## config.mk

```make
export PLATFORM = ihp-sg13g2
export DESIGN_NAME = plab3_mem_coherence_responder_l1_flat
export DESIGN_NICKNAME = d
export VERILOG_FILES = /design/src/rtl/plab3_mem_coherence_responder_l1_pkg.sv /design/src/rtl/plab3_mem_coherence_responder_l1_if.sv /design/src/rtl/plab3_mem_coherence_responder_l1_dpath.sv /design/src/rtl/plab3_mem_coherence_responder_l1.sv /design/src/flat_wrapper.sv
export SDC_FILE = /design/constraint.sdc
export NUM_CORES = 1
export LEC_CHECK = 0
export BUFFER_PORTS_ARGS = -buffer_cell sg13g2_buf_4
export CAP_MARGIN = 20
export CORE_ASPECT_RATIO = 0.8
export CORE_MARGIN = 20
export CORE_UTILIZATION = 45
export CTS_BUF_LIST = sg13g2_buf_2
export CTS_CLUSTER_SIZE = 8
export DETAILED_ROUTE_END_ITERATION = 6
export PLACE_DENSITY = 0.84
export SYNTH_ARGS = -nofsm -noshare
export SYNTH_HDL_FRONTEND = slang
export SYNTH_HIERARCHICAL = 1
export SYNTH_SLANG_ARGS = --single-unit
```

## constraint.sdc

```tcl
create_clock -name clk -period 1.4 [get_ports clk]
set_input_delay 0.14 -clock clk [delete_from_list [all_inputs] [get_ports clk]]
set_output_delay 0.14 -clock clk [all_outputs]
set_load 0.02 [all_outputs]
```

## src/rtl/plab3_mem_coherence_responder_l1_pkg.sv

```systemverilog
// Shared definitions for the L1 coherence responder: message type codes,
// FSM state encoding and the coherence message width helper.
package plab3_mem_coherence_responder_l1_pkg;

    localparam int c_type_nbits = 3;

    // Request types issued by the L2 bank
    localparam logic [c_type_nbits-1:0] COH_INV   = 3'd0;
    localparam logic [c_type_nbits-1:0] COH_WB    = 3'd1;
    localparam logic [c_type_nbits-1:0] COH_WBINV = 3'd2;

    // Response types returned to the L2 bank
    localparam logic [c_type_nbits-1:0] COH_ACK  = 3'd0;
    localparam logic [c_type_nbits-1:0] COH_DATA = 3'd1;

    typedef enum logic [1:0] {
        ST_IDLE  = 2'd0,
        ST_PROBE = 2'd1,
        ST_CHECK = 2'd2,
        ST_RESP  = 2'd3
    } state_t;

    // Message layout, MSB first: {type, opaque, addr, len, data}
    function automatic int coh_len_nbits(int line_nbits);
        return $clog2(line_nbits / 8);
    endfunction

    function automatic int coh_msg_nbits(int opaque_nbits, int addr_nbits, int line_nbits);
        return c_type_nbits + opaque_nbits + addr_nbits + coh_len_nbits(line_nbits) + line_nbits;
    endfunction

    // A dirty hit on a writeback-style request must ship the line back
    function automatic logic coh_has_data(logic [c_type_nbits-1:0] req_type,
                                          logic hit, logic dirty);
        return hit && dirty && ((req_type == COH_WB) || (req_type == COH_WBINV));
    endfunction

endpackage

```

## src/rtl/plab3_mem_coherence_responder_l1_if.sv

```systemverilog
// Coherence channel between the L2 bank (master) and the L1 responder (slave):
// request and response val/rdy handshakes with packed messages.
interface plab3_mem_coherence_responder_l1_if
    import plab3_mem_coherence_responder_l1_pkg::*;
#(
    parameter int p_opaque_nbits = 8,
    parameter int p_addr_nbits   = 32,
    parameter int p_line_nbits   = 128
);

    localparam int c_msg_nbits = coh_msg_nbits(p_opaque_nbits, p_addr_nbits, p_line_nbits);

    logic [c_msg_nbits-1:0] coherereq_msg;
    logic                   coherereq_val;
    logic                   coherereq_rdy;

    logic [c_msg_nbits-1:0] cohereresp_msg;
    logic                   cohereresp_val;
    logic                   cohereresp_rdy;

    modport master (
        output coherereq_msg,
        output coherereq_val,
        input  coherereq_rdy,
        input  cohereresp_msg,
        input  cohereresp_val,
        output cohereresp_rdy
    );

    modport slave (
        input  coherereq_msg,
        input  coherereq_val,
        output coherereq_rdy,
        output cohereresp_msg,
        output cohereresp_val,
        input  cohereresp_rdy
    );

endinterface

```

## src/rtl/plab3_mem_coherence_responder_l1_dpath.sv

```systemverilog
// Datapath for the coherence responder: holds the accepted request fields,
// security domain and captured line, and builds the response message.
module plab3_mem_coherence_responder_l1_dpath
    import plab3_mem_coherence_responder_l1_pkg::*;
#(
    parameter int p_opaque_nbits = 8,
    parameter int p_addr_nbits   = 32,
    parameter int p_line_nbits   = 128,
    parameter int p_msg_nbits    = coh_msg_nbits(p_opaque_nbits, p_addr_nbits, p_line_nbits)
) (
    input  logic                      clk,
    input  logic                      reset,
    input  logic [p_msg_nbits-1:0]    req_msg,
    input  logic                      req_sd,
    input  logic                      req_load,
    input  logic                      probe_sample,
    input  logic                      probe_hit,
    input  logic                      probe_dirty,
    input  logic [p_line_nbits-1:0]   probe_data,
    output logic [c_type_nbits-1:0]   req_type,
    output logic [p_addr_nbits-1:0]   probe_addr,
    output logic                      probe_sd,
    output logic [p_msg_nbits-1:0]    resp_msg
);

    localparam int c_len_nbits   = coh_len_nbits(p_line_nbits);
    localparam int c_addr_lsb    = p_line_nbits + c_len_nbits;
    localparam int c_opaque_lsb  = c_addr_lsb + p_addr_nbits;
    localparam int c_type_lsb    = c_opaque_lsb + p_opaque_nbits;

    logic [c_type_nbits-1:0]   type_reg;
    logic [p_opaque_nbits-1:0] opaque_reg;
    logic [p_addr_nbits-1:0]   addr_reg;
    logic                      sd_reg;
    logic                      has_data_reg;
    logic [p_line_nbits-1:0]   data_reg;
    logic                      has_data_now;

    // Incoming len/data fields carry nothing for a coherence request
    logic unused_req_bits;
    assign unused_req_bits = ^req_msg[c_addr_lsb-1:0];

    assign has_data_now = coh_has_data(type_reg, probe_hit, probe_dirty);

    always_ff @(posedge clk or negedge reset) begin
        if (!reset) begin
            type_reg   <= '0;
            opaque_reg <= '0;
            addr_reg   <= '0;
            sd_reg     <= 1'b0;
        end else if (req_load) begin
            type_reg   <= req_msg[c_type_lsb +: c_type_nbits];
            opaque_reg <= req_msg[c_opaque_lsb +: p_opaque_nbits];
            addr_reg   <= req_msg[c_addr_lsb +: p_addr_nbits];
            sd_reg     <= req_sd;
        end
    end

    // Probe result sampled in CHECK; line kept only when it must be returned
    always_ff @(posedge clk or negedge reset) begin
        if (!reset) begin
            has_data_reg <= 1'b0;
            data_reg     <= '0;
        end else if (probe_sample) begin
            has_data_reg <= has_data_now;
            if (has_data_now) begin
                data_reg <= probe_data;
            end
        end
    end

    assign req_type   = type_reg;
    assign probe_sd   = sd_reg;
    assign probe_addr = {addr_reg[p_addr_nbits-1:c_len_nbits], {c_len_nbits{1'b0}}};

    assign resp_msg = {
        (has_data_reg ? COH_DATA : COH_ACK),
        opaque_reg,
        addr_reg,
        {c_len_nbits{1'b0}},
        (has_data_reg ? data_reg : {p_line_nbits{1'b0}})
    };

endmodule

```

## src/rtl/plab3_mem_coherence_responder_l1.sv

```systemverilog
// L1-side coherence responder: serves one L2 request at a time, probes the L1
// arrays, issues invalidate/clean strobes and returns an ack or dirty line.
module plab3_mem_coherence_responder_l1
    import plab3_mem_coherence_responder_l1_pkg::*;
#(
    parameter int p_opaque_nbits = 8,
    parameter int p_addr_nbits   = 32,
    parameter int p_line_nbits   = 128
) (
    input  logic                     clk,
    input  logic                     reset,
    plab3_mem_coherence_responder_l1_if.slave coh,
    output logic                     probe_en,
    output logic [p_addr_nbits-1:0]  probe_addr,
    input  logic                     probe_hit,
    input  logic                     probe_dirty,
    input  logic [p_line_nbits-1:0]  probe_data,
    output logic                     inval_en,
    output logic                     clean_en,
    output logic                     l1_stall,
    input  logic                     sd,
    output logic                     probe_sd
);

    localparam int c_msg_nbits = coh_msg_nbits(p_opaque_nbits, p_addr_nbits, p_line_nbits);

    state_t                  state;
    state_t                  state_next;
    logic                    req_rdy;
    logic                    resp_val;
    logic                    req_load;
    logic                    probe_sample;
    logic [c_type_nbits-1:0] req_type;
    logic [c_msg_nbits-1:0]  resp_msg;

    always_ff @(posedge clk or negedge reset) begin
        if (!reset) begin
            state <= ST_IDLE;
        end else begin
            state <= state_next;
        end
    end

    always_comb begin
        state_next   = state;
        req_rdy      = 1'b0;
        resp_val     = 1'b0;
        req_load     = 1'b0;
        probe_en     = 1'b0;
        probe_sample = 1'b0;
        inval_en     = 1'b0;
        clean_en     = 1'b0;
        unique case (state)
            ST_IDLE: begin
                req_rdy = 1'b1;
                if (coh.coherereq_val) begin
                    req_load   = 1'b1;
                    state_next = ST_PROBE;
                end
            end
            ST_PROBE: begin
                probe_en   = 1'b1;
                state_next = ST_CHECK;
            end
            ST_CHECK: begin
                probe_sample = 1'b1;
                // WBINV drops the line, so cleaning it would be pointless
                if (probe_hit) begin
                    case (req_type)
                        COH_INV:   inval_en = 1'b1;
                        COH_WB:    clean_en = probe_dirty;
                        COH_WBINV: inval_en = 1'b1;
                        default:   ;
                    endcase
                end
                state_next = ST_RESP;
            end
            ST_RESP: begin
                resp_val = 1'b1;
                if (coh.cohereresp_rdy) begin
                    state_next = ST_IDLE;
                end
            end
            default: state_next = ST_IDLE;
        endcase
    end

    assign l1_stall           = (state != ST_IDLE);
    assign coh.coherereq_rdy  = req_rdy;
    assign coh.cohereresp_val = resp_val;
    assign coh.cohereresp_msg = resp_msg;

    plab3_mem_coherence_responder_l1_dpath #(
        .p_opaque_nbits (p_opaque_nbits),
        .p_addr_nbits   (p_addr_nbits),
        .p_line_nbits   (p_line_nbits),
        .p_msg_nbits    (c_msg_nbits)
    ) dpath (
        .clk          (clk),
        .reset        (reset),
        .req_msg      (coh.coherereq_msg),
        .req_sd       (sd),
        .req_load     (req_load),
        .probe_sample (probe_sample),
        .probe_hit    (probe_hit),
        .probe_dirty  (probe_dirty),
        .probe_data   (probe_data),
        .req_type     (req_type),
        .probe_addr   (probe_addr),
        .probe_sd     (probe_sd),
        .resp_msg     (resp_msg)
    );

endmodule

```

## src/flat_wrapper.sv

```systemverilog
// flat-port wrapper written by rule: the top's interface ports become plain ports
module plab3_mem_coherence_responder_l1_flat import plab3_mem_coherence_responder_l1_pkg::*;
#(
    parameter int p_opaque_nbits = 8,
    parameter int p_addr_nbits   = 32,
    parameter int p_line_nbits   = 128
)
  (clk, reset, probe_en, probe_addr, probe_hit, probe_dirty, probe_data, inval_en, clean_en, l1_stall, sd, probe_sd, coh_coherereq_msg, coh_coherereq_val, coh_coherereq_rdy, coh_cohereresp_msg, coh_cohereresp_val, coh_cohereresp_rdy);
  plab3_mem_coherence_responder_l1_if #(.p_opaque_nbits(p_opaque_nbits), .p_addr_nbits(p_addr_nbits), .p_line_nbits(p_line_nbits)) coh_i ();
  input  logic clk;
  input  logic reset;
  output logic probe_en;
  output logic [p_addr_nbits-1:0] probe_addr;
  input  logic probe_hit;
  input  logic probe_dirty;
  input  logic [p_line_nbits-1:0] probe_data;
  output logic inval_en;
  output logic clean_en;
  output logic l1_stall;
  input  logic sd;
  output logic probe_sd;
  input wire logic [$bits(coh_i.coherereq_msg)-1:0] coh_coherereq_msg;
  input wire logic [$bits(coh_i.coherereq_val)-1:0] coh_coherereq_val;
  output wire logic [$bits(coh_i.coherereq_rdy)-1:0] coh_coherereq_rdy;
  output wire logic [$bits(coh_i.cohereresp_msg)-1:0] coh_cohereresp_msg;
  output wire logic [$bits(coh_i.cohereresp_val)-1:0] coh_cohereresp_val;
  input wire logic [$bits(coh_i.cohereresp_rdy)-1:0] coh_cohereresp_rdy;
  assign coh_i.coherereq_msg = coh_coherereq_msg;
  assign coh_i.coherereq_val = coh_coherereq_val;
  assign coh_coherereq_rdy = coh_i.coherereq_rdy;
  assign coh_cohereresp_msg = coh_i.cohereresp_msg;
  assign coh_cohereresp_val = coh_i.cohereresp_val;
  assign coh_i.cohereresp_rdy = coh_cohereresp_rdy;
  plab3_mem_coherence_responder_l1 #(.p_opaque_nbits(p_opaque_nbits), .p_addr_nbits(p_addr_nbits), .p_line_nbits(p_line_nbits)) u_core (.clk(clk), .reset(reset), .coh(coh_i), .probe_en(probe_en), .probe_addr(probe_addr), .probe_hit(probe_hit), .probe_dirty(probe_dirty), .probe_data(probe_data), .inval_en(inval_en), .clean_en(clean_en), .l1_stall(l1_stall), .sd(sd), .probe_sd(probe_sd));
endmodule
```

==> impl_metrics.ini, run 1 <==
[drt]
vias = 7026
wl_per_cell_um = 40.4
drt_pass1_iterations = 5
metal4_length_mm = 1.73
drc = 0
drt_iter0_drc = 530
wl_metal3_mm = 21.2
routed_wl_mm = 49.6
ant_nets = 0
via_per_inst = 5.72
metal2Wirelength_mm = 26.7

[placement]
hpwl_mm = 31.6
gp_congestion = 0.654
place_ws_ps = 69.2
post-place-cells = 987
portBuffers = 381

[sta]
min_period_ps = 1330
tightestPinTransition_ps = 265
rsz0062_at_grt = yes
finalCritPeriodShare_pct = 94.8
fin_worst_skew_ps = 27.6
slew_headroom_pct = 89.4
drv_fanout = 1
finalSetupTns_ps = 0
final_hold_viol_count = 0
fmaxAchievable_ghz = 0.754
fin_ws_ps = 73.1
slew_violations = 0
setup_viol = 0

[layout]
largest_reg_flops = 128
drive_gt1_share_pct = 41.0
fin_util_pct = 79.4
nFillCells = 916
antenna_cells = 0
stdcell_count = 1229
syn_to_final_growth_pct = 70.1
fin_nets = 1526

[global_route]
grt_pass1_wl_mm = 66.9
grt_usage_pct = 13.3
grt_overflow = 0
antenna_found_initial = 0
grt_start_max_net_pins = 17
grt_pass1_vias = 7517

[clock_network]
cts_tree = built
clk_latency_ps = 460
numCtsBuffers = 49
cts_sinks = 175
cts_buffer_depth = 3
h-tree-depth = 5
clock_tree.root_cell = buf_2
path_clk_slew_ps = 90

[logic_synthesis]
yosysWarnings = 5
syn_area_um2 = 13800
yosysUniqueCellTypes = 20
avgSynthCellArea_um2 = 24.2
synthCells = 570
ys_ff_latch = 175
synth_seq_area_share_pct = 62.1

[die]
start_util_pct = 46.7
num_rows = 40
core_area_um2 = 29500
io_pins = 524
die_x_um = 236
nWellTaps = 0
die_area_um2 = 46300
die_h_um = 197

[power]
p_leak_nw = 692
power_density_nw_per_um2 = 850
vdd_ir_drop_max_v = 0.0150

[worst_setup_path]
required_ps = 1260
worstSetupPathType = flop to output port
startpoint_type = flop
cp-end-kind = output port
path_max_fanout = 8
worstPathArrival_ps = 1190

[hold_path]
hold_class = input port to async pin

[run_status]
outcome = finished with violations
violations = fanout limit

[job]
cap_violations = 0
==> power by group <==
part           internal, mW  switching (mW)  total, mW
clock                 0.728            1.33       2.06
sequential             9.76            1.07       10.8
combinational          4.06            3.01       7.07
==> stage by stage <==
step,instance area (um^2),hold WS (ps),total power [mW]
finish,23500,75.6,20.0
global route,23500,34.2,20.6
CTS,23100,79.2,19.0
detailed placement,19600,298,16.8
global placement,19600,295,16.7
floorplan,13900,215,13.6
==> cells in the final DEF, fill, tap and decap left out, drive strengths merged <==
cell,instances
buf,534
dfrbpq,175
dlygate4sd3,174
mux2,172
and2,130
inv,18
tielo,10
nand2b,5
nand2,2
nor4,2
nor2,2
nor2b,1
nor3,1
o21ai,1
a21oi,1
xnor2,1
==> cell usage after synthesis <==
library cell	number	area, um^2
nand2b_2	1	14.5
buf_2	2	18.1
nor4_2	2	43.5
nand2_1	2	14.5
and2_1	130	1180
nor2_2	1	10.9
buf_1	59	428
tielo	1	7.26
buf_8	11	259
xnor2_1	1	14.5
o21ai_1	1	9.07
inv_1	3	16.3
nor2_1	1	7.26
a21oi_1	1	9.07
nand2b_1	4	36.3
nor2b_1	1	9.07
buf_4	1	14.5
dfrbpq_1	175	8570
nor3_1	1	9.07
mux2_1	172	3120
==> final timing paths <==
check / from / endpoint / slack [ps] / depth (start not counted)
max in group asynchronous: reset / u_core/dpath/data_reg[66] / 920 / 3
min reg2reg: u_core/dpath/data_reg[37] / u_core/dpath/data_reg[37] / 320 / 1
min: reset / u_core/dpath/data_reg[50] / 80 / 2
min in group clk: probe_hit / u_core/dpath/data_reg[34] / 160 / 6
max reg2reg: u_core/state[0] / u_core/dpath/data_reg[74] / 70 / 9
max: u_core/dpath/has_data_reg / coh_cohereresp_msg[2] / 70 / 5
==> critical path, cell delays in order (launching register included) <==
cell and delay, ps:
dfrbpq_2 220, buf_8 100, buf_8 90, buf_1 100, and2_1 120, buf_4 120
==> layout make-up <==
cell class | instances | area, um^2 | share of cell area (%)
flip-flops and latches | 175 | 8570 | 36.5
inverters | 3 | 16.3 | 0.0696
multi-input cells | 318 | 4500 | 19.2
repair buffers | 659 | 9770 | 41.6
tie cells | 10 | 72.6 | 0.309
clock inverters | 15 | 81.6 | 0.348
clock buffers | 49 | 445 | 1.89
==> per-layer routing <==
layer | up-vias | GRT usage (%) | part of all wire, %
Metal5 | - | 0 | 0.062
Metal4 | 5 | 0.562 | 3.5
Metal3 | 223 | 20.4 | 43
Metal2 | 3499 | 33.5 | 54
Metal1 | 3299 | - | -
==> logic make-up (layout without fill, tap and decap cells) <==
logic type	Yosys count	in the layout	share of synthesized area, %
flops	175	175	62.1
mux	172	172	22.6
simple gates	143	143	9.60
buf+inv	76	726	5.34
compound gates	2	2	0.132
other cells	1	10	0.0526
xor+xnor	1	1	0.105
==> timing repair <==
action,in CTS,in global routing
setup endpoints to repair,125,142
hold buffers,174,0
resized for setup,2,69
setup buffers,3,1
pin swaps,0,1
hold endpoints to repair,174,0
No activity file was read; power rests on OpenSTA's default activity.
==> inputs of run 2 (changes only) <==
--- a/config.mk
+++ b/config.mk
@@ -5,6 +5,7 @@
 export SDC_FILE = /design/constraint.sdc
 export NUM_CORES = 1
 export LEC_CHECK = 0
+export ABC_AREA = 1
 export BUFFER_PORTS_ARGS = -buffer_cell sg13g2_buf_4
 export CAP_MARGIN = 20
 export CORE_ASPECT_RATIO = 0.8
@@ -13,7 +14,7 @@
 export CTS_BUF_LIST = sg13g2_buf_2
 export CTS_CLUSTER_SIZE = 8
 export DETAILED_ROUTE_END_ITERATION = 6
-export PLACE_DENSITY = 0.84
+export PLACE_DENSITY = 0.82
 export SYNTH_ARGS = -nofsm -noshare
 export SYNTH_HDL_FRONTEND = slang
 export SYNTH_HIERARCHICAL = 1
==> run 2 against run 1 <==
Against the previous run:
- the run still ends with fanout limit unresolved
- synthesized area rose by 9.4%
- combinational power rose by 15%
- global-route usage fell by 0.22 points
- routed wire length rose by 8.0%
- worst hold slack improved by 31 ps
- critical path depth did not move
- fmax fell by 2.1%
- critical path type unchanged
==> impl_metrics.ini, run 2 <==
[drt]
metal2Wirelength_mm = 27.3
via_per_inst = 5.59
drt_pass1_iterations = 4
vias = 9325
routed_wl_mm = 53.6
drt_iter0_drc = 698
metal4_length_mm = 2.80
drc = 0
ant_nets = 0
wl_per_cell_um = 32.1
wl_metal3_mm = 23.4

[global_route]
antenna_found_initial = 0
grt_usage_pct = 13.0
grt_start_max_net_pins = 17
grt_overflow = 0
grt_pass1_wl_mm = 72.9
grt_pass1_vias = 9359

[placement]
gp_congestion = 0.652
dpl_cell_area_um2 = 21100
hpwl_mm = 34.1
post-place-cells = 1419
portBuffers = 381

[worst_setup_path]
crit_buf_inv = 4
crit_chain = buf_8 -> buf_2 -> nand2_1 -> inv_1 -> buf_4
crit_family = buffers and inverters
worstPathArrival_ps = 1210
cp_slowest_stage_delay_ps = 280
reg2reg_slack_ps = 80
worst_path_max_delay_cell = dfrbpq_2
startpoint_type = flop
path_max_fanout = 6
required_ps = 1260
worstSetupPathType = flop to output port
cp-end-kind = output port

[run_status]
outcome = finished with violations
violations = fanout limit

[logic_synthesis]
synth_seq_area_share_pct = 56.8
synthSimpleGateAreaFrac_pct = 27.2
syn_area_um2 = 15100
yosysUniqueCellTypes = 18
yosys-mux-area-fraction_pct = 5.17
avgSynthCellArea_um2 = 15.2
synth_top_area_share_pct = 56.8
synthCells = 991
synthFlopType = dfrbpq_1
synthXorXnorAreaFrac_pct = 0.0962
synth_area_leader_cell = dfrbpq_1
synth_comb_area_leader = simple AND/OR/NAND/NOR gates
synth.top_cells.by_count = nand2_1, dfrbpq_1, inv_1
synth_compound_area_share_pct = 0.180
synthTopCellsByArea = dfrbpq_1, nand2_1, nand3_1
yosysWarnings = 5
yosysMostFrequentCell = nand2_1
ys_ff_latch = 175

[sta]
final_hold_viol_count = 0
fin_worst_skew_ps = 35.5
drv_fanout = 1
finalCritPeriodShare_pct = 96.8
finalSetupTns_ps = 0
setup_viol = 0
slew_violations = 0
tightestPinTransition_ps = 253
fmaxAchievable_ghz = 0.738
rsz0062_at_grt = yes
min_period_ps = 1350
holdWs_ps = 106
slew_headroom_pct = 89.9

[layout]
stdcell_count = 1669
multi_input_area_um2 = 5020
final_common_cell = nand2_1
antenna_cells = 0
seqCellArea_um2 = 8580
final_cell_area_um2 = 25600
final_cell_mix = nand2_1, buf_4, dlygate4sd3_1, dfrbpq_1, nand3_1
drive_gt1_share_pct = 33.8
largest_reg_flops = 128
syn_to_final_growth_pct = 69.4
nFillCells = 1109
fin_nets = 1966

[power]
p_leak_nw = 752
power_density_nw_per_um2 = 831
vdd_ir_drop_max_v = 0.0127

[clock_network]
numCtsBuffers = 49
cts_buffer_depth = 3
path_clk_slew_ps = 70
cts_sinks = 175
clock_tree.root_cell = buf_2
cts_tree = built
clk_latency_ps = 470
h-tree-depth = 5

[die]
start_util_pct = 46.5
num_rows = 42
die_x_um = 245
die_area_um2 = 49900
io_pins = 524
core_area_um2 = 32500
die_h_um = 204
nWellTaps = 0

[hold_path]
hold_class = input port to flop

[job]
cap_violations = 0
==> run 2: layer usage <==
layer / part of all wire (%) / GRT usage, % / vias up
Metal2: 51 / 31.5 / 4468
Metal1: - / - / 4442
Metal4: 5.2 / 0.822 / 6
Metal5: 0.041 / 0 / -
Metal3: 44 / 20.8 / 409
==> run 2: through the flow <==
step / power [mW] / setup slack [ps] / util (%)
6_report: 21.3 / 45.2 / 78.7
5_1_grt: 22.1 / -122 / 78.7
4_1_cts: 19.9 / 10.9 / 75.6
3_5_place_dp: 17.6 / -46.8 / 64.8
3_3_place_gp: 17.4 / 40.6 / 64.8
2_1_floorplan: 14.3 / 325 / -
==> run 2: cell families (layout without fill, tap and decap cells) <==
family | Yosys count | count (layout)
simple gates | 531 | 531
buf+inv | 237 | 906
flops | 175 | 175
mux | 43 | 43
compound gates | 3 | 3
other cells | 1 | 10
xor+xnor | 1 | 1
==> run 2: worst paths after layout <==
check,start,cells after the start,end
setup / recovery,u_core/dpath/has_data_reg,5,coh_cohereresp_msg[39]
hold / removal,probe_dirty,6,u_core/dpath/data_reg[127]
setup reg to reg,u_core/state[1],9,u_core/dpath/data_reg[46]
hold reg to reg,u_core/dpath/data_reg[117],2,u_core/dpath/data_reg[117]
max in group asynchronous,reset,4,u_core/dpath/addr_reg[4]
min in group asynchronous,reset,3,u_core/dpath/data_reg[71]
==> run 2: final cells by class <==
type	count	share of cell area [%]
clock buffers	49	1.74
clock inverters	15	0.319
inverters	136	3.23
multi-input cells	578	19.6
flip-flops and latches	175	33.6
tie cells	10	0.284
repair buffers	706	41.2
==> run 2: worst min-delay path, cell delays in order <==
cell	delay, ps
buf_4	60
nand2_1	50
nor2_2	50
buf_4	100
nand3_1	50
nand2_1	50
==> run 2: where the power goes <==
part / switching (mW) / internal, mW
Clock: 1.29 / 0.727
Sequential: 1.16 / 9.92
Combinational: 4.17 / 3.98
==> run 2: timing repair <==
action	4_1_cts	5_1_grt
resized for setup	17	167
setup buffers	3	7
hold endpoints to repair	177	0
hold buffers	176	0
setup endpoints to repair	123	228
==> inputs of run 3 (changes only) <==
==> constraint.sdc (replaced) <==
create_clock -name clk -period 1.4 [get_ports clk]
set_input_delay 0.28 -clock clk [delete_from_list [all_inputs] [get_ports clk]]
set_output_delay 0.28 -clock clk [all_outputs]
set_load 0.02 [all_outputs]
==> run 3 against run 2 <==
Against the previous run:
- cell area rose by 3.3%
- largest cell class unchanged
- critical path type unchanged
- largest power group unchanged
- routed wire length is 9.6% higher
- clock skew shrank 1.9 ps
- power up 5.9%
- fmax is 8.6% lower
- die area did not move
- the flow finishes with violations (fanout limit, setup timing)
==> impl_metrics.ini, run 3 (same netlist as run 2, synthesis figures left out) <==
[run_status]
outcome = finished with violations
violations = fanout limit, setup timing

[sta]
setup_viol = 78
final_hold_viol_count = 0
fin_ws_ps = -82.4
min_period_ps = 1480
drv_fanout = 1
finalCritPeriodShare_pct = 106
tightestPinTransition_ps = 267
slew_headroom_pct = 89.3
fmaxAchievable_ghz = 0.675
rsz0062_at_grt = yes
slew_violations = 0
fin_worst_skew_ps = 33.5

[layout]
final_cell_area_um2 = 26400
drive_gt1_share_pct = 38.7
final_common_cell = nand2_1
fin_nets = 1983
syn_to_final_growth_pct = 74.9
stdcell_count = 1686
antenna_cells = 0
final_cell_mix = nand2_1, buf_4, dlygate4sd3_1, dfrbpq_1, nand3_1
largest_reg_flops = 128

[die]
num_rows = 42
die_h_um = 204
core_area_um2 = 32500
die_x_um = 245
io_pins = 524
die_area_um2 = 49900
start_util_pct = 46.5
nWellTaps = 0

[job]
cap_violations = 0

[power]
power_density_nw_per_um2 = 853
p_leak_nw = 732
p_int_mw = 15.4
switching_power_mw = 7.12
pwr-share-comb_pct = 41.4
power_mw = 22.5
p_sw_share_pct = 31.6
vdd_ir_drop_max_v = 0.0144
clkPwrFrac_pct = 9.1
p_seq_share_pct = 49.5

[placement]
place_ws_ps = -42.6
gp_congestion = 0.658
portBuffers = 381
post-place-cells = 1438
dpl_cell_area_um2 = 21400
hpwl_mm = 34.3

[drt]
wl_per_cell_um = 34.8
drt_iter0_drc = 813
metal2Wirelength_mm = 30.0
drt_pass1_iterations = 5
metal4_length_mm = 3.98
vias = 9837
ant_nets = 0
drc = 0
routed_wl_mm = 58.7
via_per_inst = 5.83
wl_metal3_mm = 24.7

[clock_network]
cts_sinks = 175
path_clk_slew_ps = 80
clk_latency_ps = 460
numCtsBuffers = 49
cts_buffer_depth = 3
clock_tree.root_cell = buf_2
h-tree-depth = 5
cts_tree = built

[worst_setup_path]
reg2reg_from = u_core/state[1]
startpoint_type = flop
cp-end-kind = output port
worstPathArrival_ps = 1200
r2r_end = u_core/dpath/data_reg[25]
path_max_fanout = 8
worstSetupPathType = flop to output port
required_ps = 1120
ff2ff_path_depth = 11
reg2reg_slack_ps = -40

[global_route]
grt_pass1_wl_mm = 68.7
grt_overflow = 0
grt_pass1_vias = 8823
grt_start_max_net_pins = 17
antenna_found_initial = 0
grt_usage_pct = 12.3

[hold_path]
hold_class = input port to async pin
run 3: through the flow:
stage               hold slack (ps)  utilization, %  setup TNS [ps]
floorplan                       265               -               0
global placement                275            65.8               0
detailed placement              279            65.8            -446
CTS                          0.0115            74.8           -3080
global route                   85.3            81.3          -21010
finish                          151            81.3           -1690
run 3: power groups by stage:
stage / logic (mW) / clock network, mW / registers, mW
final: 9.32 / 2.04 / 11.1
after global routing: 9.84 / 2.24 / 11.3
after CTS: 8.07 / 1.94 / 10.9
after detailed placement: 7.18 / 0 / 11.0
after global placement: 6.97 / 0 / 10.9
after floorplan: 3.29 / 0 / 11.0
run 3: how the worst max path moves through the flow:
stage | startpoint | end | slack (ps) | cells past startpoint
after floorplan | u_core/state[1] | u_core/dpath/addr_reg[10] | 330 | 6
after global placement | u_core/state[1] | u_core/dpath/data_reg[75] | 100 | 10
after detailed placement | u_core/state[1] | u_core/dpath/data_reg[104] | -40 | 10
after CTS | u_core/dpath/has_data_reg | coh_cohereresp_msg[57] | -60 | 5
after global routing | u_core/dpath/has_data_reg | coh_cohereresp_msg[38] | -220 | 6
final | u_core/dpath/has_data_reg | coh_cohereresp_msg[37] | -80 | 6
run 3: metal layers:
metal / vias up / track usage (%) / part of all wire (%)
Metal1: 4474 / - / -
Metal2: 4770 / 29.0 / 51
Metal5: - / 0 / 0.21
Metal4: 15 / 0.372 / 6.8
Metal3: 578 / 20.5 / 42
run 3: final cells by class:
type	count	area, um^2
Timing Repair Buffer	723	11200
Clock buffer	49	445
Tie cell	10	72.6
Clock inverter	15	81.6
Inverter	136	875
Multi-Input combinational cell	578	5130
Fill cell	1006	6070
Sequential cell	175	8580
run 3: worst max-delay path, stage by stage (launching register included):
cell      delay, ps
dfrbpq_2        240
buf_8           110
buf_16           90
buf_16           80
nand2_1         100
inv_2            60
buf_8            80
run 3: what timing repair did:
action,CTS,global route
hold buffers,85,90
gates resized for setup,175,98
pin swaps,0,7
setup endpoints to repair,147,200
hold endpoints to repair,85,89
setup buffers,0,9
